$ cat config.mk
export PLATFORM = asap7
export DESIGN_NAME = sonic_vc_tx_fifo_out_adapter
export DESIGN_NICKNAME = d
export VERILOG_FILES = /design/src/rtl/sonic_vc_tx_pkg.sv /design/src/rtl/sonic_vc_tx_ready_delay.sv /design/src/rtl/sonic_vc_tx_fifo_out_adapter.sv
export SDC_FILE = /design/constraint.sdc
export NUM_CORES = 1
export LEC_CHECK = 0
export ABC_CLOCK_PERIOD_IN_PS = 370
export BUFFER_PORTS_ARGS = -buffer_cell BUFx2_ASAP7_75t_R
export CORE_ASPECT_RATIO = 0.75
export CORE_MARGIN = 1
export CORE_UTILIZATION = 50
export CORNER = BC
export DETAILED_ROUTE_END_ITERATION = 8
export GPL_TIMING_DRIVEN = 0
export PLACE_DENSITY = 0.86
export SKIP_CTS_REPAIR_TIMING = 1
export SLEW_MARGIN = 0
export SYNTH_ARGS = -nofsm -noshare
export SYNTH_HDL_FRONTEND = slang
export SYNTH_SLANG_ARGS = --single-unit
$ cat constraint.sdc
# times in ps, capacitances in fF
create_clock -name clk -period 370 [get_ports clk]
set_input_delay 18.5 -clock clk [delete_from_list [all_inputs] [get_ports clk]]
set_output_delay 18.5 -clock clk [all_outputs]
set_load 0.5 [all_outputs]
$ cat src/rtl/sonic_vc_tx_pkg.sv
// Shared widths, payload layout and framing-checker state encoding for the
// VC TX FIFO output adapter.
package sonic_vc_tx_pkg;

  localparam int DATA_W    = 128;
  localparam int EMPTY_W   = 2;
  localparam int PAYLOAD_W = DATA_W + 3 + EMPTY_W;

  typedef enum logic {
    IDLE   = 1'b0,
    IN_PKT = 1'b1
  } chk_state_e;

  // Field order defines the bit-exact 133-bit beat: {data, channel, sop, eop, empty}.
  typedef struct packed {
    logic [DATA_W-1:0]  data;
    logic               channel;
    logic               sop;
    logic               eop;
    logic [EMPTY_W-1:0] empty;
  } payload_t;

endpackage

$ cat src/rtl/sonic_vc_tx_ready_delay.sv
// Delays the downstream ready by STAGES register stages to form the FIFO-side
// grant; STAGES=0 passes ready straight through.
module sonic_vc_tx_ready_delay
  import sonic_vc_tx_pkg::*;
#(
  parameter int STAGES = 1
) (
  input  logic clk,
  input  logic reset,
  input  logic ready,
  output logic grant
);

  generate
    if (STAGES == 0) begin : g_comb
      assign grant = ready;
    end else begin : g_pipe
      logic [STAGES-1:0] pipe;

      always_ff @(posedge clk or posedge reset) begin
        if (reset) begin
          pipe <= '0;
        end else begin
          pipe[0] <= ready;
          for (int i = 1; i < STAGES; i++) begin
            pipe[i] <= pipe[i-1];
          end
        end
      end

      assign grant = pipe[STAGES-1];
    end
  endgenerate

endmodule

$ cat src/rtl/sonic_vc_tx_fifo_out_adapter.sv
// Converts the ready-latency-0 TX FIFO read side to a READY_LATENCY sink with one
// output register stage; framing checker built only with SONIC_VC_TX_OUT_ADAPTER_PKT_CHECK_EN.
//   state  | meaning
//   IDLE   | between packets, next accepted beat must carry sop
//   IN_PKT | inside a packet, waiting for eop
module sonic_vc_tx_fifo_out_adapter
  import sonic_vc_tx_pkg::*;
#(
  parameter int READY_LATENCY = 2
) (
  input  logic               clk,
  input  logic               reset,
  output logic               in_ready,
  input  logic               in_valid,
  input  logic [DATA_W-1:0]  in_data,
  input  logic               in_channel,
  input  logic               in_startofpacket,
  input  logic               in_endofpacket,
  input  logic [EMPTY_W-1:0] in_empty,
  input  logic               out_ready,
  output logic               out_valid,
  output logic [DATA_W-1:0]  out_data,
  output logic               out_channel,
  output logic               out_startofpacket,
  output logic               out_endofpacket,
  output logic [EMPTY_W-1:0] out_empty,
  output logic               out_error,
  output logic [7:0]         err_count
);

  logic     grant;
  logic     xfer;
  payload_t in_word;
  payload_t out_word;

  sonic_vc_tx_ready_delay #(
    .STAGES(READY_LATENCY - 1)
  ) u_ready_delay (
    .clk   (clk),
    .reset (reset),
    .ready (out_ready),
    .grant (grant)
  );

  // Gating with reset keeps in_ready low during reset even when the grant is combinational.
  assign in_ready = grant & ~reset;
  assign xfer     = in_valid & in_ready;
  assign in_word  = {in_data, in_channel, in_startofpacket, in_endofpacket, in_empty};

  always_ff @(posedge clk or posedge reset) begin
    if (reset) begin
      out_valid <= 1'b0;
      out_word  <= '0;
    end else begin
      out_valid <= xfer;
      if (xfer) begin
        out_word <= in_word;
      end
    end
  end

  assign out_data          = out_word.data;
  assign out_channel       = out_word.channel;
  assign out_startofpacket = out_word.sop;
  assign out_endofpacket   = out_word.eop;
  assign out_empty         = out_word.empty;

`ifdef SONIC_VC_TX_OUT_ADAPTER_PKT_CHECK_EN
  chk_state_e state;
  chk_state_e state_next;
  logic       beat_err;
  logic       err_pulse;
  logic [7:0] err_cnt;

  always_ff @(posedge clk or posedge reset) begin
    if (reset) begin
      state <= IDLE;
    end else begin
      state <= state_next;
    end
  end

  always_comb begin
    state_next = state;
    beat_err   = 1'b0;
    if (xfer) begin
      if ((in_empty != '0) && !in_endofpacket) begin
        beat_err = 1'b1;
      end
      case (state)
        IDLE: begin
          if (in_startofpacket) begin
            if (!in_endofpacket) begin
              state_next = IN_PKT;
            end
          end else begin
            beat_err = 1'b1;
          end
        end
        IN_PKT: begin
          // A sop here restarts the packet; eop still closes it.
          if (in_startofpacket) begin
            beat_err = 1'b1;
          end
          if (in_endofpacket) begin
            state_next = IDLE;
          end
        end
        default: state_next = IDLE;
      endcase
    end
  end

  always_ff @(posedge clk or posedge reset) begin
    if (reset) begin
      err_pulse <= 1'b0;
      err_cnt   <= 8'd0;
    end else begin
      err_pulse <= beat_err;
      if (beat_err && (err_cnt != 8'hFF)) begin
        err_cnt <= err_cnt + 8'd1;
      end
    end
  end

  assign out_error = err_pulse;
  assign err_count = err_cnt;
`else
  assign out_error = 1'b0;
  assign err_count = 8'd0;
`endif

endmodule

## Word-level counts from Yosys, hierarchy flattened

Index checks and enable logic that the tools add are counted.

| operators by class | value |
|---|---|
| add/subtract/negate cells | 0 |
| multiply operators | 0 |
| divide/modulo/power cells | 0 |
| magnitude comparators | 0 |
| equal/unequal tests | 0 |
| shifts and indexed selects | 0 |
| multiplexer cells | 0 |
| bitwise operators | 3 |
| reductions and logical operators | 0 |

Operators by type and width:

| operator | number |
|---|---|
| 1-bit AND | 2 |
| 1-bit inverter | 1 |

| word-level totals | value |
|---|---|
| register bits after elaboration | 135 |
| bits in latches | 0 |
| bits in writable memories | 0 |
| ROM bits | 0 |
| input port bits | 137 |
| output and inout port bits | 144 |
| logic and storage cells | 10 |
| memories kept | 0 |

## Depth between registers and ports, before layout

Gate-level depths: netlist of run 1.

| logic depth | value |
|---|---|
| word-level depth | 3 |
| mapped depth | 5 |
| gate-level depth less buffers | 3 |

## By module

From an unflattened synthesis of run 1, not the netlist that was laid out.

| unflattened totals | value |
|---|---|
| cell total of the unflattened synthesis | 744 |
| area total of the unflattened synthesis | 98.167 um2 |

Modules (own cells, without submodules):

| module | instances | cells an instance | area each (um2) | seq. area each (um2) |
|---|---|---|---|---|
| sonic_vc_tx_fifo_out_adapter | 1 | 740 | 97.599 | 50.797 |
| sonic_vc_tx_ready_delay | 1 | 4 | 0.569 | 0.379 |

## Worst setup path after synthesis of run 1

Ideal clock, no wire load.

| timing | value |
|---|---|
| path type | reg-to-reg |
| start point | register u_ready_delay.g_pipe.pipe, in the netlist u_ready_delay.grant |
| end point | register out_word (netlist bit out_data[10]) |
| library setup time | 14.6 ps |
| arrival time | 136.1 ps |
| data required time | 355.4 ps |
| setup slack | 219.3 ps |
| stages on the path, launching flop included | 6 |
| buffers on the path | 2 |
| clock period less this slack | 150.7 ps |
| cells stage by stage | DFFASRHQNx1 > NOR2x2 > BUFx3 > BUFx2 > AO21x1 > OA21x2 |

| on the way | value |
|---|---|
| word-level cells in the longest chain between the ends | 2 |

Ends and longest elaborated chain:

| item | RTL line | RTL |
|---|---|---|
| start: declaration | sonic_vc_tx_ready_delay.sv:18 | `logic [STAGES-1:0] pipe;` |
| start signal: indexed assignment | sonic_vc_tx_ready_delay.sv:26 | `pipe[i] <= pipe[i-1];` |
| 1-bit AND | sonic_vc_tx_fifo_out_adapter.sv:46 | `assign in_ready = grant & ~reset;` |
| 1-bit AND | sonic_vc_tx_fifo_out_adapter.sv:47 | `assign xfer = in_valid & in_ready;` |
| end signal: assignment | sonic_vc_tx_fifo_out_adapter.sv:57 | `out_word <= in_word;` |
| end: declaration | sonic_vc_tx_fifo_out_adapter.sv:34 | `payload_t out_word;` |

Every way passes these cells.
A chain may end at the register's enable or synchronous reset.

## Worst setup path in the final report of run 1

| timing | value |
|---|---|
| start point | register u_ready_delay.g_pipe.pipe, in the netlist u_ready_delay.grant |
| end point | output port in_ready |

| on the way | value |
|---|---|
| word-level cells in the longest chain between the ends | 1 |

Ends and longest elaborated chain:

| item | RTL line | RTL |
|---|---|---|
| 1-bit AND | sonic_vc_tx_fifo_out_adapter.sv:46 |  |
| end: declaration | sonic_vc_tx_fifo_out_adapter.sv:13 | `output logic in_ready,` |

Every way passes these cells.

==> out/summary.txt, run 1 <==
drt via density - 6.26
status - complete, but fails checks
largest net degree at the start of global routing - 50
total CTS buffers - 17
Area Growth Syn to Fin - 57.6%
CTS tree - done
Final Skew - 3.24 ps
grt total ovfl - 0
synth unique cells - 10
Worst-Skew Late Latency - 61 ps
total track usage - 11.7%
I/O pins - 281
Die Area - 231 sq um
WP data required - 352 ps
worst vdd ir - 6.57 mV
WL M4 - 411 um
Residual DRC - 0
# diodes - 0
# Max-Cap Violations - 0
CP max FO - 10
Nets - 1387
RSZ-0062 raised after global routing - false
drt first pass iters - 3
Die Y - 13.4 um
number of synthesized register bits - 135
commonest non-fill, non-tap cell in the layout - BUFx2
Final TNS setup - 0 ps
WHS - -29.1 ps
PwrDens - 12800 mW/mm^2
drt total wl - 2650 um
fmax - 4.65 GHz
gpl congestion - 0.557
share of layout cells above drive strength 1 - 56.5%
PortBufs - 270
vias in the first global route - 6586
Crit Path Category - flop to output port
DRT M2 WL - 808 um
CP Launch Type - flop
Clock Sinks - 135
failing checks - negative hold slack
first-pass GRT wire length - 3410 um
CTS Buffer Depth - 2
Final Critical Period - 215 ps
antenna-violating nets left - 0
most frequent cells in the layout - 536 x BUFx2, 135 x INVx1, 135 x DFFASRHQNx1, 135 x TIEHIx1
Final Max Slew Viols - 0
hpwl dp - 1730 um
main combinational cell family by area after synthesis - compound AO/OA/AOI/OAI gates
Clk pin slew, worst setup/hold paths - 12 ps
routed len/inst - 1.98 um
class of the worst hold path - primary input to flop
WL M3 - 1270 um
clk root buf - BUFx4
vias post-DR - 8377
Iter 0 DRT Violations - 95
Starting Density - 51.6%
crit share post-route - 58.2%
Mapped Area - 86.7 sq um
Lkg Pwr - 64.9 nW
Simple-Gate Fraction of Synth Area - 0.336%
Compound-Gate Fraction of Synth Area - 29.1%
Adder-Cell Fraction of Synth Area - 0%
CP Data Arrival Time - 197 ps
syn avg cell area - 0.146 sq um
Max transition margin - 70.5%
worst slew pin tran - 94.5 ps
xor and xnor area share after synthesis - 0%
final setup fails - 0
core area - 168 sq um
std cell rows - 41
Seq/Total Area, Yosys - 59.1%
# H-tree levels - 4
fill count - 714
post-synthesis cell count - 593
Yosys Warn Count - 1
CP Capture Type - output port
die extent in x - 17.2 um
final-report hold violation count - 100
[path summary, 6_finish.rpt]
| check | startpoint | end | slack, ps | cells past startpoint |
|---|---|---|---|---|
| max reg2reg | u_ready_delay.grant | out_data[5] | 181 | 6 |
| min in group asynchronous | reset | out_data[81] | -19 | 2 |
| min reg2reg | out_data[117] | out_data[117] | 57 | 3 |
| max | u_ready_delay.grant | in_ready | 155 | 4 |
| min | in_data[98] | out_data[98] | -29 | 2 |
| max in group asynchronous | reset | out_data[11] | 291 | 4 |
[cell usage after synthesis]
| cell type | count | area share [%] |
|---|---|---|
| INVx1 | 136 | 6.9 |
| DFFASRHQNx1 | 135 | 59 |
| AO21x1 | 133 | 13 |
| OA21x2 | 133 | 16 |
| BUFx2 | 41 | 3.4 |
| BUFx3 | 11 | 1.1 |
| NAND2x2 | 1 | 0.17 |
| NOR2x2 | 1 | 0.17 |
| TIEHIx1 | 1 | 0.050 |
| TIELOx1 | 1 | 0.050 |
[per-layer routing]
layer	vias up	part of all wire, %	track usage, %
M1	3030	-	-
M2	4296	30	25.3
M3	875	48	21.2
M4	176	16	7.49
M5	0	6.0	4.58
M6	0	0	0
M7	-	0	0
[critical path: stages, from the launching register on]
cell and delay, ps:
DFFASRHQNx1 45, NOR2x2 21, BUFx3 26, BUFx3 23
BUFx2 17
[state kept, by name (all words and copies together) (netlist names)]
register	count
u_ready_delay.grant	1
out_data	128
out_empty	2
out_channel	1
out_valid	1
out_startofpacket	1
out_endofpacket	1
[cell type report]
| cell class | instances | area, sq um | area share, % |
|---|---|---|---|
| clock inverters | 3 | 0.219 | 0.160 |
| well taps | 82 | 2.39 | 1.75 |
| tie cells | 144 | 6.30 | 4.61 |
| inverters | 136 | 5.98 | 4.38 |
| multi-input cells | 268 | 25.5 | 18.7 |
| clock buffers | 23 | 4.43 | 3.24 |
| plain buffers | 52 | 3.95 | 2.89 |
| flip-flops and latches | 135 | 51.2 | 37.5 |
| repair buffers | 496 | 36.7 | 26.8 |
[power breakdown]
| group | internal [W] | leakage (nW) | total [W] | switching, W |
|---|---|---|---|---|
| combinational | 0.000343 | 44.1 | 0.000571 | 0.000228 |
| clock | 0.000334 | 4.31 | 0.000540 | 0.000206 |
| sequential | 0.000614 | 16.5 | 0.000643 | 0.0000296 |
| total | 0.00129 | 64.9 | 0.00175 | 0.000464 |
[through the flow]
step           area [sq um]  utilization, %  setup slack, ps  power (W)  instances
2_1_floorplan          92.9               -             99.8   0.000953        735
3_3_place_gp            115            68.4             20.9    0.00112       1087
3_5_place_dp            116            68.8              201    0.00112       1089
4_1_cts                 120            71.6              155    0.00165       1115
5_1_grt                 137            81.3              150    0.00180       1339
6_report                137            81.3              155    0.00175       1339
[kinds of logic (layout without fill, tap and decap cells)]
logic type      after synthesis  in the layout
compound gates              266            266
buf+inv                     188            710
flops                       135            135
simple gates                  2              2
other cells                   2            144
Note: power is estimated with default switching activity, not from simulation.
==> run 2, diff against run 1 <==
--- a/config.mk
+++ b/config.mk
@@ -5,7 +5,7 @@
 export SDC_FILE = /design/constraint.sdc
 export NUM_CORES = 1
 export LEC_CHECK = 0
-export ABC_CLOCK_PERIOD_IN_PS = 370
+export ABC_CLOCK_PERIOD_IN_PS = 210
 export BUFFER_PORTS_ARGS = -buffer_cell BUFx2_ASAP7_75t_R
 export CORE_ASPECT_RATIO = 0.75
 export CORE_MARGIN = 1
==> constraint.sdc (replaced) <==
# times in ps, capacitances in fF
create_clock -name clk -period 210 [get_ports clk]
set_input_delay 10.5 -clock clk [delete_from_list [all_inputs] [get_ports clk]]
set_output_delay 10.5 -clock clk [all_outputs]
set_load 0.5 [all_outputs]
==> out/summary.txt, run 2 (synthesized netlist as in run 1, its figures left out) <==
final setup fails - 0 (unchanged)
WL M4 - 479 um (+17%)
Tot Pwr - 0.00319 W (+82%)
Post-DP Area - 116 sq um (unchanged)
Area Growth Syn to Fin - 58.8%
PortBufs - 270 (unchanged)
design area - 138 sq um (+0.77%)
antenna-violating nets left - 0 (unchanged)
CP Data Arrival Time - 191 ps (-6 ps)
Placed Instances - 1089 (unchanged)
total track usage - 12.0% (+0.25 points)
Clk pin slew, worst setup/hold paths - 12 ps (about the same)
Non-Filler Instances - 1350 (+0.82%)
drt first pass iters - 4 (+1)
worst vdd ir - 11.2 mV (+70%)
class of the worst hold path - primary input to flop
worst slew pin tran - 88.6 ps (-5.94 ps)
total CTS buffers - 17 (unchanged)
first-pass GRT wire length - 3500 um (+2.6%)
number of flip-flops in the largest register - 128 (unchanged)
largest net degree at the start of global routing - 60 (+20%)
CP Capture Type - output port
CP max FO - 10 (unchanged)
core area - 168 sq um (unchanged)
RSZ-0062 raised after global routing - false
most frequent cells in the layout - 541 x BUFx2, 135 x INVx1, 135 x DFFASRHQNx1, 135 x TIEHIx1
status - complete, but fails checks
vias in the first global route - 6668 (+1.2%)
failing checks - negative hold slack
Crit Path Category - flop to output port
std cell rows - 41 (unchanged)
Final Critical Period - 201 ps
Nets - 1393 (+0.43%)
# diodes - 0 (unchanged)
PwrDens - 23100 mW/mm^2 (+80%)
drt total wl - 2820 um (+6.4%)
CTS tree - done
# Max-Cap Violations - 0 (unchanged)
share of layout cells above drive strength 1 - 56.9% (+0.38 points)
# H-tree levels - 4 (unchanged)
WHS - -36.8 ps (-7.75 ps)
Starting Density - 51.6% (unchanged)
WL M3 - 1390 um (+9.7%)
Final Skew - 3.35 ps (+0.111 ps)
die extent in x - 17.2 um (unchanged)
Clock Sinks - 135 (unchanged)
Final TNS setup - 0 ps (unchanged)
CP Launch Type - flop
crit share post-route - 95.7%
clk root buf - BUFx4
DRT M2 WL - 788 um (-2.5%)
hpwl dp - 1730 um (+0.20%)
grt total ovfl - 0 (unchanged)
gpl congestion - 0.563 (+1.1%)
Die Area - 231 sq um (unchanged)
vias post-DR - 8556 (+2.1%)
CTS Buffer Depth - 2 (unchanged)
Final Max Slew Viols - 0 (unchanged)
WP data required - 200 ps (-152 ps)
Worst-Skew Late Latency - 61 ps (about the same)
Die Y - 13.4 um (unchanged)
Max transition margin - 72.3% (+1.9 points)
routed len/inst - 2.09 um (+5.5%)
Lkg Pwr - 65.7 nW (+1.2%)
final-report hold violation count - 110 (+10%)
commonest non-fill, non-tap cell in the layout - BUFx2
I/O pins - 281 (unchanged)
drt via density - 6.34 (+1.3%)
fmax - 4.97 GHz
Iter 0 DRT Violations - 187 (+97%)
Residual DRC - 0 (unchanged)
==> run 2: worst paths after layout <==
| kind | start | endpoint | slack [ps] | cells past startpoint |
|---|---|---|---|---|
| max reg2reg | u_ready_delay.grant | out_data[2] | 16 | 7 |
| min in group asynchronous | reset | out_data[110] | -32 | 2 |
| max | u_ready_delay.grant | in_ready | 9 | 4 |
| max in group asynchronous | reset | out_data[60] | 171 | 3 |
| min | in_data[17] | out_data[17] | -37 | 2 |
| min reg2reg | out_data[121] | out_data[121] | 57 | 3 |
==> run 2: where the power goes <==
part / internal (W) / switching (W)
clock network: 0.000639 / 0.000392
logic: 0.000607 / 0.000414
registers: 0.00108 / 0.0000532
total: 0.00233 / 0.000859
==> run 2: routing by layer <==
layer | share of wire (%) | vias to the layer above | GRT usage [%]
M1 | - | 3047 | -
M2 | 28 | 4402 | 26.3
M3 | 49 | 924 | 21.0
M4 | 17 | 181 | 7.24
M5 | 5.5 | 2 | 5.38
M6 | 0.035 | 0 | 0
M7 | 0 | - | 0
==> run 2: metrics by stage <==
| stage | util (%) | setup slack (ps) |
|---|---|---|
| 2_1_floorplan | - | 59.3 |
| 3_3_place_gp | 68.4 | 23.4 |
| 3_5_place_dp | 68.8 | 39.2 |
| 4_1_cts | 71.9 | 2.62 |
| 5_1_grt | 81.9 | 1.73 |
| 6_report | 81.9 | 8.97 |
==> run 2: critical path, stage by stage, from the launching register on <==
cell and delay [ps]:
DFFASRHQNx1 46, NOR2x2 17, BUFx3 24, BUFx3 22
BUFx2 16
==> run 2: final cells by class <==
cell class,instances,area (sq um)
Fill cell,662,30.3
Clock inverter,5,0.408
Timing Repair Buffer,502,37.1
Sequential cell,135,51.2
Inverter,136,5.98
Multi-Input combinational cell,268,25.5
Clock buffer,26,4.81
Buffer,52,3.95
Tap cell,82,2.39
Tie cell,144,6.30
